[src/rtl/fns_pkg.sv]
// Shared FNS definitions: weight function, width limit and controller state encoding.
// Used by the encoder and the FNS codeword decoders so the weight series is defined once.
package fns_pkg;

  localparam int unsigned FNS_MAX_CW = 16;

  typedef enum logic [1:0] {
    IDLE = 2'd0,
    CONV = 2'd1,
    DONE = 2'd2
  } fns_state_e;

  // Weight of codebit k: W[0]=1, W[1]=2, W[k]=W[k-1]+W[k-2].
  function automatic int unsigned fns_weight(input int unsigned k);
    int unsigned a;
    int unsigned b;
    int unsigned c;
    a = 1;
    b = 2;
    if (k == 0) return 1;
    for (int unsigned i = 2; i <= k; i++) begin
      c = a + b;
      a = b;
      b = c;
    end
    return b;
  endfunction

endpackage

[src/rtl/fns_weight_rom.sv]
// Combinational lookup of the FNS weight W[idx] for codebit positions 0..CW-1.
module fns_weight_rom
  import fns_pkg::*;
#(
  parameter int unsigned CW = 8,
  parameter int unsigned DW = 6,
  parameter int unsigned IW = 3
) (
  input  logic [IW-1:0] idx_i,
  output logic [DW-1:0] w_o
);

  logic [DW-1:0] rom [CW];

  // Constant table built at elaboration from the shared weight function.
  for (genvar k = 0; k < CW; k++) begin : g_rom
    assign rom[k] = DW'(fns_weight(k));
  end

  // Select the entry matching idx; indices beyond CW-1 read as zero.
  always_comb begin
    w_o = '0;
    for (int unsigned k = 0; k < CW; k++) begin
      if (idx_i == IW'(k)) w_o = rom[k];
    end
  end

endmodule

[src/rtl/fns_cac_enc_seq.sv]
// Sequential FNS crosstalk-avoidance encoder: binary word -> CW-bit Fibonacci codeword.
// Greedy MSB-first conversion, one codebit per cycle, valid/ready on input and output.
// Optional range check enabled by defining FNS_ENC_RANGE_CHK_EN (adds the out_err port).
module fns_cac_enc_seq
  import fns_pkg::*;
#(
  parameter int unsigned CW = 8,
  parameter int unsigned DW = 6
) (
  input  logic          clk,
  input  logic          rst_n,
  input  logic          in_valid,
  output logic          in_ready,
  input  logic [DW-1:0] in_data,
  output logic          out_valid,
  input  logic          out_ready,
  output logic [CW-1:0] out_code
`ifdef FNS_ENC_RANGE_CHK_EN
  ,
  output logic          out_err
`endif
);

  localparam int unsigned IW = $clog2(CW);
  localparam int unsigned RW = DW + 1;

  // Elaboration-time sanity of the parameter pair.
  if (CW < 3 || CW > FNS_MAX_CW) begin : g_cw_bad
    $error("fns_cac_enc_seq: CW=%0d outside 3..%0d", CW, FNS_MAX_CW);
  end
  if (DW != $clog2(fns_weight(CW))) begin : g_dw_bad
    $error("fns_cac_enc_seq: DW=%0d must equal clog2(W[CW])=%0d", DW, $clog2(fns_weight(CW)));
  end

  fns_state_e    state_q, state_d;
  logic [RW-1:0] rem_q, rem_d;
  logic [IW-1:0] idx_q, idx_d;
  logic [CW-1:0] code_q, code_d;
  logic [CW-1:0] out_code_q, out_code_d;
  logic          out_valid_q, out_valid_d;
  logic          in_ready_q, in_ready_d;
  logic [DW-1:0] w_cur;
  logic          take_bit;
`ifdef FNS_ENC_RANGE_CHK_EN
  localparam int unsigned WTOP = fns_weight(CW);
  logic          err_q, err_d;
  logic          out_err_q, out_err_d;
`endif

  fns_weight_rom #(
    .CW (CW),
    .DW (DW),
    .IW (IW)
  ) u_weight_rom (
    .idx_i (idx_q),
    .w_o   (w_cur)
  );

  // Greedy decision for the current codebit.
`ifdef FNS_ENC_RANGE_CHK_EN
  assign take_bit = !err_q && (rem_q >= RW'(w_cur));
`else
  assign take_bit = rem_q >= RW'(w_cur);
`endif

  // Next-state and output decode.
  always_comb begin
    state_d     = state_q;
    rem_d       = rem_q;
    idx_d       = idx_q;
    code_d      = code_q;
    out_code_d  = out_code_q;
    out_valid_d = out_valid_q;
    in_ready_d  = in_ready_q;
`ifdef FNS_ENC_RANGE_CHK_EN
    err_d       = err_q;
    out_err_d   = out_err_q;
`endif
    case (state_q)
      IDLE: begin
        in_ready_d = 1'b1;
        if (in_valid && in_ready_q) begin
          rem_d      = RW'(in_data);
          idx_d      = IW'(CW - 1);
          code_d     = '0;
          in_ready_d = 1'b0;
          state_d    = CONV;
`ifdef FNS_ENC_RANGE_CHK_EN
          err_d      = (32'(in_data) >= WTOP);
          out_err_d  = 1'b0;
`endif
        end
      end
      CONV: begin
        in_ready_d    = 1'b0;
        code_d[idx_q] = take_bit;
        if (take_bit) rem_d = rem_q - RW'(w_cur);
        if (idx_q == '0) begin
          state_d     = DONE;
          out_valid_d = 1'b1;
          out_code_d  = code_d;
`ifdef FNS_ENC_RANGE_CHK_EN
          out_err_d   = err_q;
`endif
        end else begin
          idx_d = idx_q - IW'(1);
        end
      end
      DONE: begin
        in_ready_d = 1'b0;
        if (out_ready) begin
          state_d     = IDLE;
          out_valid_d = 1'b0;
          in_ready_d  = 1'b1;
        end
      end
      default: begin
        state_d     = IDLE;
        out_valid_d = 1'b0;
        in_ready_d  = 1'b0;
      end
    endcase
  end

  // State and output registers, synchronous active-low reset.
  always_ff @(posedge clk) begin
    if (!rst_n) begin
      state_q     <= IDLE;
      rem_q       <= '0;
      idx_q       <= '0;
      code_q      <= '0;
      out_code_q  <= '0;
      out_valid_q <= 1'b0;
      in_ready_q  <= 1'b0;
`ifdef FNS_ENC_RANGE_CHK_EN
      err_q       <= 1'b0;
      out_err_q   <= 1'b0;
`endif
    end else begin
      state_q     <= state_d;
      rem_q       <= rem_d;
      idx_q       <= idx_d;
      code_q      <= code_d;
      out_code_q  <= out_code_d;
      out_valid_q <= out_valid_d;
      in_ready_q  <= in_ready_d;
`ifdef FNS_ENC_RANGE_CHK_EN
      err_q       <= err_d;
      out_err_q   <= out_err_d;
`endif
    end
  end

  assign in_ready  = in_ready_q;
  assign out_valid = out_valid_q;
  assign out_code  = out_code_q;
`ifdef FNS_ENC_RANGE_CHK_EN
  assign out_err   = out_err_q;
`endif

endmodule

[config.mk]
export PLATFORM = ihp-sg13g2
export DESIGN_NAME = fns_cac_enc_seq
export DESIGN_NICKNAME = d
export VERILOG_FILES = /design/src/rtl/fns_pkg.sv /design/src/rtl/fns_weight_rom.sv /design/src/rtl/fns_cac_enc_seq.sv
export SDC_FILE = /design/constraint.sdc
export NUM_CORES = 1
export LEC_CHECK = 0
export ABC_AREA = 1
export BUFFER_PORTS_ARGS = -buffer_cell sg13g2_buf_2
export CORE_UTILIZATION = 45
export DETAILED_ROUTE_END_ITERATION = 6
export PLACE_DENSITY = 0.7
export SLEW_MARGIN = 20
export SYNTH_ARGS = -nofsm -noshare
export SYNTH_HDL_FRONTEND = slang
export SYNTH_SLANG_ARGS = --single-unit
[constraint.sdc]
create_clock -name clk -period 1.8 [get_ports clk]
set_clock_uncertainty 0.1 [all_clocks]
set_input_delay 0.54 -clock clk [delete_from_list [all_inputs] [get_ports clk]]
set_output_delay 0.54 -clock clk [all_outputs]
set_load 0.05 [all_outputs]
==> impl_metrics.yaml, run 1 <==
worst_setup_path:
  crit_required_ns: 1.80
  startpoint_type: "flop"
  worstReg2RegStart: "idx_q[0]"
  r2r-end: "rem_q[0]"
  cp-end-kind: "flop"
  cp.arrival_ns: 1.79
  rrSetupSlack_ns: 0.01
  crit_fanout: 6
  worstSetupPathType: "flop to flop"
  ff2ff_path_depth: 14
synthesis:
  ys.flop_type: "dfrbpq_1"
  avgSynthCellArea_sq_um: 13.5
  synth_top_area_share: 0.450
  ys_ff_latch: 29
  yosys-top-cells-area: "dfrbpq_1 45%, nand2_1 12%, a21oi_1 7.2%"
  netlist_area_sq_um: 3160
  synth-seq-area-share: 0.450
  syn_inst: 234
  netlist-cell-type-count: 26
  yosys_warnings: 1
  yosys.area.top_type: "dfrbpq_1"
route:
  drtIter0Drc: 119
  vias: 1742
  avgRoutedWirePerCell_um: 18.5
  wl_mm: 6.00
  routed_via_density: 5.38
  drc: 0
  dr.pass1.iters: 4
  ant_nets: 0
sta:
  fin_hold_ws_ns: 0.204
  fmax_ghz: 0.560
  setup_viol_count_final: 0
  hold_viol: 0
  rsz0062_at_grt: "true"
  drv_slew: 0
  fin_crit_sh: 0.993
  relSlewSlack: 0.867
  tns_ns: 0
  finalCriticalPeriod_ns: 1.79
  drv_fanout: 0
  tightest_slew_ns: 0.334
global_routing:
  grt_pass1_wl_mm: 9.10
  grt_start_max_net_pins: 9
  grt_overflow: 0
  antenna_found_initial: 0
  grt_pass1_vias: 1596
  grtUsageTotal: 0.0589
floorplan:
  die_w_um: 119
  ioPinCount: 20
  core_sq_um: 6590
  start_util: 0.479
  tap_cells: 0
  rows: 21
  fp.dieH_um: 119
  die_area_sq_um: 14100
final_layout:
  num-nets-final: 333
  antenna_cells: 0
  area_delta_synth_final_pct: 25.1
  layout-drive-gt1-share: 0.182
  finalInstanceArea_sq_um: 3950
pwr:
  pwr-share-comb: 0.464
  irDropWorstVdd_mv: 4.18
  internal-power_w: 0.00176
  power_switching_w: 0.00106
  power.leakage_nw: 177
  power_frac_seq: 0.416
  p_sw_frac: 0.374
  clock_power_share: 0.120
  power_density_nw_per_um2: 714
cts:
  cts_tree: "built"
  clockRootBuffer: "buf_4"
  clkSinkCount: 29
  clkLatencyLatePin_ns: 0.22
  ctsHoldBuffers: 0
  cts-buffers-inserted: 9
  cts_max_level: 3
  path_clk_slew_ns: 0.03
  cts_max_path_buffers: 2
min_path:
  worstHoldStart: "out_valid"
  min_path_type: "flop to flop"
  min_path_cells: 2
  hold_end: "out_valid"
placed_design:
  gp_congestion: 0.436
  dpl_cell_area_sq_um: 3630
  dpl.hpwl_mm: 4.48
  io_buffers: 19
outcome:
  status: "finished, final reports clean"
run:
  maxCapViolCount: 0
## logic make-up (layout without fill, tap and decap cells)
group	Yosys count	count (layout)	share of synthesized area
other cells	1	29	0.00230
flops	29	29	0.450
simple gates	129	129	0.336
buf+inv	27	89	0.0569
xor+xnor	6	6	0.0276
compound gates	42	42	0.127
## cell usage in the layout (no fill, tap or decap), drive strengths merged
| cell type | count |
|---|---|
| a21oi | 27 |
| a221oi | 1 |
| a22oi | 2 |
| and2 | 1 |
| buf | 64 |
| dfrbpq | 29 |
| inv | 25 |
| nand2 | 57 |
| nand2b | 6 |
| nand3 | 17 |
| nand3b | 1 |
| nand4 | 8 |
| nor2 | 31 |
| nor2b | 4 |
| nor3 | 1 |
| o21ai | 12 |
| or2 | 3 |
| tiehi | 29 |
| xnor2 | 4 |
| xor2 | 2 |
## cell usage after synthesis (2+ instances only)
| master | number |
|---|---|
| a21oi_1 | 25 |
| a21oi_2 | 2 |
| a22oi_1 | 2 |
| buf_1 | 3 |
| buf_4 | 2 |
| dfrbpq_1 | 29 |
| inv_1 | 19 |
| inv_2 | 2 |
| nand2_1 | 51 |
| nand2_2 | 6 |
| nand2b_1 | 6 |
| nand3_1 | 17 |
| nand4_1 | 8 |
| nor2_1 | 28 |
| nor2_2 | 3 |
| nor2b_1 | 4 |
| o21ai_1 | 12 |
| or2_1 | 3 |
| xnor2_1 | 4 |
| xor2_1 | 2 |
## power by group through the flow
| stage | clock (W) | combinational (W) | sequential (W) |
|---|---|---|---|
| final | 0.000338 | 0.00131 | 0.00117 |
| after global routing | 0.000376 | 0.00144 | 0.00119 |
| after CTS | 0.000348 | 0.00114 | 0.00117 |
| after detailed placement | 0 | 0.00112 | 0.00118 |
| after global placement | 0 | 0.00112 | 0.00118 |
| after floorplan | 0 | 0.000762 | 0.00125 |
## per-layer routing
layer   track usage  routed length (um)  vias up
Metal1            -                   -      936
Metal2        0.155                3460      757
Metal3       0.0885                2330       49
Metal4            0                 210        0
Metal5            0                   0        -
## area by class of cell
cell class / count / area [sq um]
clock buffer: 9 / 131
clock inverter: 3 / 16.3
fill: 384 / 2640
inverter: 22 / 132
multi-input combinational: 177 / 1590
sequential: 29 / 1430
tie: 29 / 210
timing repair buffer: 55 / 445
## registers in the layout, summed over array words and instances, names as in the netlist
name,flops
out_code,8
code_q,7
rem_q,7
idx_q,3
state_q,2
in_ready,1
out_valid,1
## critical path, cell delays in order, from the launching register on
cell      delay, ns
dfrbpq_2       0.21
nor2_2         0.08
nor2_2         0.05
o21ai_1        0.16
xnor2_1        0.17
o21ai_1        0.19
nand2_2        0.08
nand2_2        0.04
nand3_1        0.13
nand4_1        0.09
buf_4          0.12
buf_1          0.07
nand3_1        0.07
nand2_1        0.05
nor2_1         0.05
## worst max path at each step
stage	start	endpoint	slack, ns	cells after the start
4_1_cts	idx_q[0]	rem_q[0]	0.007	15
5_1_grt	idx_q[0]	rem_q[5]	-0.15	14
2_1_floorplan	idx_q[0]	rem_q[6]	0.17	14
6_report	idx_q[0]	rem_q[0]	0.01	14
3_3_place_gp	idx_q[0]	rem_q[5]	0.03	14
3_5_place_dp	idx_q[0]	rem_q[0]	0.008	13
## repair_timing
item                                    CTS  global route
endpoints found under the setup margin    3            22
pin swaps                                 0             9
resized for setup                         1            15
setup buffers                             1            15
## metrics by stage
stage / instances / utilization / setup slack, ns / total power, W
4_1_cts: 309 / 0.575 / 0.00657 / 0.00266
3_5_place_dp: 296 / 0.551 / 0.00847 / 0.00230
2_1_floorplan: 262 / - / 0.169 / 0.00201
6_report: 324 / 0.599 / 0.0128 / 0.00282
3_3_place_gp: 296 / 0.551 / 0.0280 / 0.00229
5_1_grt: 324 / 0.599 / -0.150 / 0.00300
Power figures use the tool's default switching activity.
==> inputs of run 2 (changes only) <==
Settings changed: ABC_AREA 1 to default, PLACE_DENSITY 0.7 to default, PLACE_DENSITY_LB_ADDON from default to 0.15.
==> run 2 against run 1 <==
Total power is 35% lower. Clock power is 1% higher. Area after synthesis increased by 8.9%. Clock-buffer cell count did not move. Critical path depth down 6. Final cell count decreased by 5.9%. Largest cell class unchanged. Synthesized cell count increased by 1.3%. Via count increased by 5.1%.
==> impl_metrics.yaml, run 2 <==
floorplan:
  start_util: 0.476
  rows: 22
  die_area_sq_um: 15000
  fp.dieH_um: 122
  tap_cells: 0
  core_sq_um: 7220
  ioPinCount: 20
  die_w_um: 122
final_layout:
  num-nets-final: 314
  layout-drive-gt1-share: 0.108
  antenna_cells: 0
  largest_reg_flops: 8
  area_delta_synth_final_pct: 15.3
  layout_common_cells: "29 x dfrbpq_1, 29 x tiehi, 28 x buf_1, 25 x nor2_1, 25 x o21ai_1"
route:
  ant_nets: 0
  drc: 0
  wl_metal3_mm: 2.92
  wl_mm: 6.46
  drtIter0Drc: 148
  wl_metal2_mm: 3.27
  dr.pass1.iters: 4
  avgRoutedWirePerCell_um: 21.2
  vias: 1830
  routed_via_density: 6.00
  route.metal4.wl_um: 273
worst_setup_path:
  crit_required_ns: 1.79
  cp.arrival_ns: 1.60
  path_cells: "and3_1, o21ai_1, and4_2, a21o_1, nor2_2, buf_1, a22oi_1, nor2_1"
  crit_fanout: 8
  crit_path_max_incr_delay_ns: 0.25
  startpoint_type: "flop"
  worstSetupPathType: "flop to flop"
  cp-end-kind: "flop"
  slowest_stage: "and3_1"
synthesis:
  netlist_area_sq_um: 3440
  yosysMostFrequentCell: "dfrbpq_1"
  syn_inst: 237
  yosys-top-cells-area: "dfrbpq_1 41%, o21ai_1 6.6%, a21oi_1 5.5%"
  yosys_warnings: 1
  yosys.area.top_type: "dfrbpq_1"
  avgSynthCellArea_sq_um: 14.5
  synth-seq-area-share: 0.413
  netlist-cell-type-count: 33
  ys_ff_latch: 29
  ys.flop_type: "dfrbpq_1"
  synth_top_area_share: 0.413
  ys_top_cells_by_count: "29 x dfrbpq_1, 25 x nor2_1, 25 x o21ai_1, 21 x a21oi_1, 19 x nor3_1"
sta:
  setup_viol_count_final: 0
  tns_ns: 0
  rsz0062_at_grt: "false"
  fin_crit_sh: 0.895
  tightest_slew_ns: 0.232
  hold_viol: 0
  relSlewSlack: 0.907
  fmax_ghz: 0.620
  finalCriticalPeriod_ns: 1.61
  drv_fanout: 0
  drv_slew: 0
global_routing:
  grt_overflow: 0
  grt_pass1_wl_mm: 10.8
  grtUsageTotal: 0.0623
  grt_start_max_net_pins: 9
  antenna_found_initial: 0
  grt_pass1_vias: 1854
min_path:
  min_path_type: "flop to flop"
pwr:
  power_switching_w: 0.000503
  p_sw_frac: 0.273
  irDropWorstVdd_mv: 3.09
  pwr-share-comb: 0.281
  power.leakage_nw: 215
  power_density_nw_per_um2: 466
  internal-power_w: 0.00134
  power.total_w: 0.00185
  clock_power_share: 0.186
  power_frac_seq: 0.533
placed_design:
  dpl.hpwl_mm: 4.95
  io_buffers: 19
  gp_congestion: 0.455
cts:
  clkLatencyLatePin_ns: 0.22
  cts_max_path_buffers: 2
  clkSinkCount: 29
  ctsHoldBuffers: 0
  cts_tree: "built"
  path_clk_slew_ns: 0.04
  post-cts-setup-buffer-count: 0
  cts_max_level: 3
  cts-resized-gates: 0
  clockRootBuffer: "buf_4"
  cts-buffers-inserted: 9
run:
  maxCapViolCount: 0
outcome:
  status: "finished, final reports clean"
==> run 2: cell type report <==
type | instances | area, sq um
Fill cell | 444 | 3260
Multi-Input combinational cell | 184 | 1790
Sequential cell | 29 | 1420
Timing Repair Buffer | 47 | 376
Tie cell | 29 | 210
Clock buffer | 9 | 131
Inverter | 4 | 21.8
Clock inverter | 3 | 16.3
==> run 2: critical path: cells and delay by family, from the launching register on <==
family,cells,cell delay (ns)
simple gates,4,0.55
buf+inv,1,0.17
compound gates,3,0.43
flops,1,0.23
==> run 2: path summary, 6_finish.rpt <==
check	start	endpoint	slack (ns)	cells after the start
hold / removal	out_code[3]	out_code[3]	0.19	2
hold reg to reg	out_code[3]	out_code[3]	0.19	2
setup reg to reg	idx_q[0]	code_q[4]	0.19	8
setup / recovery	idx_q[0]	code_q[4]	0.19	8
==> run 2: power by group through the flow <==
stage | sequential [W] | combinational [W] | clock (W)
2_1_floorplan | 0.00102 | 0.000398 | 0
3_3_place_gp | 0.000992 | 0.000512 | 0
3_5_place_dp | 0.000993 | 0.000512 | 0
4_1_cts | 0.000983 | 0.000515 | 0.000355
5_1_grt | 0.000990 | 0.000573 | 0.000386
6_report | 0.000983 | 0.000519 | 0.000343
==> run 2: cells by family after synthesis <==
| kind of cell | synth area share |
|---|---|
| flops | 0.413 |
| compound gates | 0.211 |
| simple gates | 0.282 |
| other cells | 0.00211 |
| mux | 0.0106 |
| buf+inv | 0.0644 |
| xor+xnor | 0.0169 |
==> run 2: metrics by stage <==
step / instances / hold WS [ns] / setup slack [ns] / utilization / area, sq um
global placement: 293 / 0.183 / 0.219 / 0.528 / 3820
CTS: 305 / 0.191 / 0.188 / 0.549 / 3960
detailed placement: 293 / 0.182 / 0.206 / 0.528 / 3820
global route: 305 / 0.205 / 0.0780 / 0.549 / 3960
finish: 305 / 0.190 / 0.188 / 0.549 / 3960
floorplan: 265 / 0.183 / 0.396 / - / 3640
==> run 2: metal layers <==
metal	global-route usage	share of wire	vias to the layer above
Metal5	0	0	-
Metal1	-	-	969
Metal3	0.0987	0.45	49
Metal2	0.157	0.51	812
Metal4	0.000926	0.042	0
==> inputs of run 3 (changes only) <==
Clock period 1.8 ns to 1.3 ns, I/O delays scaled along.
==> run 3 against run 2 <==
The run now ends with setup timing unresolved. Non-clock buffer count up 43. Sequential share of layout area shrank 3.3 points. Critical path depth up 1. Via count grew 5.6%. Register-to-register slack got worse by 0.27 ns. Worst hold slack better by 0.0017 ns. Global-route usage increased by 0.25 points. Combinational power up 62%. First-iteration DRC count is 41% lower. Wire length up 5.1%. Sequential cell count stayed put. Total power up 46%. Critical path type unchanged. Critical endpoint is now rem_q[5]. Largest cell class unchanged.
==> impl_metrics.yaml, run 3 (synthesis gave the netlist of run 2 again) <==
outcome:
  status: "complete, but fails checks"
  failed_checks: "setup timing"
cts:
  cts_max_level: 3
  clkSinkCount: 29
  cts_tree: "built"
  cts-buffers-inserted: 9
  cts_max_path_buffers: 2
  clkLatencyLatePin_ns: 0.22
  path_clk_slew_ns: 0.04
  clockRootBuffer: "buf_4"
global_routing:
  grt_pass1_vias: 1961
  antenna_found_initial: 0
  grt_overflow: 0
  grt_pass1_wl_mm: 11.2
  grt_start_max_net_pins: 9
  grtUsageTotal: 0.0648
placed_design:
  dpl.hpwl_mm: 5.37
  gp_congestion: 0.456
  io_buffers: 19
  dp.cells: 330
worst_setup_path:
  path_depth: 9
  worst-path-buf-inv: 2
  cp-end-kind: "flop"
  startpoint_type: "flop"
  path_cells: "buf_2, and2_1, a21o_1, a221oi_1, a21o_2, buf_1, and3_1, o21ai_1, o21ai_1"
  cp.arrival_ns: 1.36
  crit_fanout: 6
  worstSetupPathType: "flop to flop"
  ff2ff_path_depth: 9
  cp_top_family: "compound AO/OA/AOI/OAI gates"
  crit_path_max_incr_delay_ns: 0.20
  path_common_cell: "o21ai_1"
  crit_required_ns: 1.28
  slowest_stage: "dfrbpq_2"
pwr:
  p_sw_frac: 0.275
  power_switching_w: 0.000741
  clock_power_share: 0.180
  irDropWorstVdd_mv: 6.47
  power_frac_seq: 0.508
  pwr-share-comb: 0.312
  power_density_nw_per_um2: 614
  internal-power_w: 0.00195
  power.leakage_nw: 188
floorplan:
  core_sq_um: 7220
  die_area_sq_um: 15000
  die_w_um: 122
  fp.dieH_um: 122
  start_util: 0.476
  rows: 22
  ioPinCount: 20
  tap_cells: 0
final_layout:
  final_common_cell: "buf_1"
  layout-drive-gt1-share: 0.155
  multi_input_area_sq_um: 1810
  regArea_sq_um: 1430
  layout_common_cells: "59 x buf_1, 29 x tiehi, 26 x buf_2, 25 x o21ai_1, 25 x dfrbpq_1"
  largest_reg_flops: 8
  num-nets-final: 357
  area_delta_synth_final_pct: 27.6
  nFillCells: 449
  antenna_cells: 0
  stdcell_count: 348
route:
  avgRoutedWirePerCell_um: 19.5
  drc: 0
  wl_mm: 6.79
  vias: 1932
  routed_via_density: 5.55
  ant_nets: 0
  dr.pass1.iters: 5
  drtIter0Drc: 87
sta:
  rsz0062_at_grt: "true"
  setup_viol_count_final: 15
  fin_hold_ws_ns: 0.192
  drv_fanout: 0
  drv_slew: 0
  finalCriticalPeriod_ns: 1.38
  fin_crit_sh: 1.06
  fmax_ghz: 0.723
  worst_slack_ns: -0.0822
  tns_ns: -0.541
  tightest_slew_ns: 0.228
  relSlewSlack: 0.909
  hold_viol: 0
min_path:
  min_path_type: "flop to flop"
  min_path_cells: 2
run:
  maxCapViolCount: 0
[run 3: cell types whose count changed in the layout (fill, tap and decap cells not counted), moves of 4 or more]
cell / before / now
buf_1: 28 / 59
buf_8: 0 / 4
dfrbpq_1: 29 / 25
buf_2: 19 / 26
dfrbpq_2: 0 / 4
[run 3: layer usage]
metal	wire length (um)	track usage
Metal4	183	0
Metal2	3700	0.167
Metal5	0	0
Metal3	2910	0.101
[run 3: power by group through the flow]
| stage | clock (W) | combinational [W] | sequential, W |
|---|---|---|---|
| after floorplan | 0 | 0.000553 | 0.00141 |
| final | 0.000484 | 0.000841 | 0.00137 |
| after global placement | 0 | 0.000792 | 0.00137 |
| after CTS | 0.000504 | 0.000822 | 0.00137 |
| after detailed placement | 0 | 0.000802 | 0.00138 |
| after global routing | 0.000547 | 0.000921 | 0.00138 |
[run 3: metrics by stage]
| step | util | setup WS [ns] | cell area (sq um) | total power [W] |
|---|---|---|---|---|
| finish | 0.607 | -0.0822 | 4390 | 0.00269 |
| global route | 0.607 | -0.147 | 4390 | 0.00285 |
| CTS | 0.603 | -0.0685 | 4360 | 0.00269 |
| detailed placement | 0.577 | -0.149 | 4170 | 0.00218 |
| global placement | 0.577 | -0.0927 | 4170 | 0.00217 |
| floorplan | - | -0.104 | 3650 | 0.00196 |
[run 3: timing repair]
| action | 4_1_cts | 5_1_grt |
|---|---|---|
| endpoints found under the setup margin | 15 | 15 |
| hold buffers | 0 | 0 |
| pin swaps | 9 | 5 |
| setup buffers | 3 | 3 |
| resized for setup | 8 | 2 |
[run 3: tightest hold or removal path, stage by stage (launching register included)]
cell	delay, ns
dfrbpq_1	0.18
a21oi_1	0.04
nor3_1	0.04
[run 3: area by class of cell]
class / instances / area share
clock buffers: 9 / 0.0298
clock inverters: 3 / 0.00372
inverters: 4 / 0.00496
multi-input cells: 184 / 0.412
flip-flops and latches: 29 / 0.325
tie cells: 29 / 0.0480
repair buffers: 90 / 0.176
[run 3: final timing paths]
path                                  start           to  slack, ns
worst max-delay path               idx_q[1]     rem_q[5]      -0.08
worst min-delay path            out_code[5]  out_code[5]       0.19
worst max register to register     idx_q[1]     rem_q[5]      -0.08
worst min register to register  out_code[5]  out_code[5]       0.19
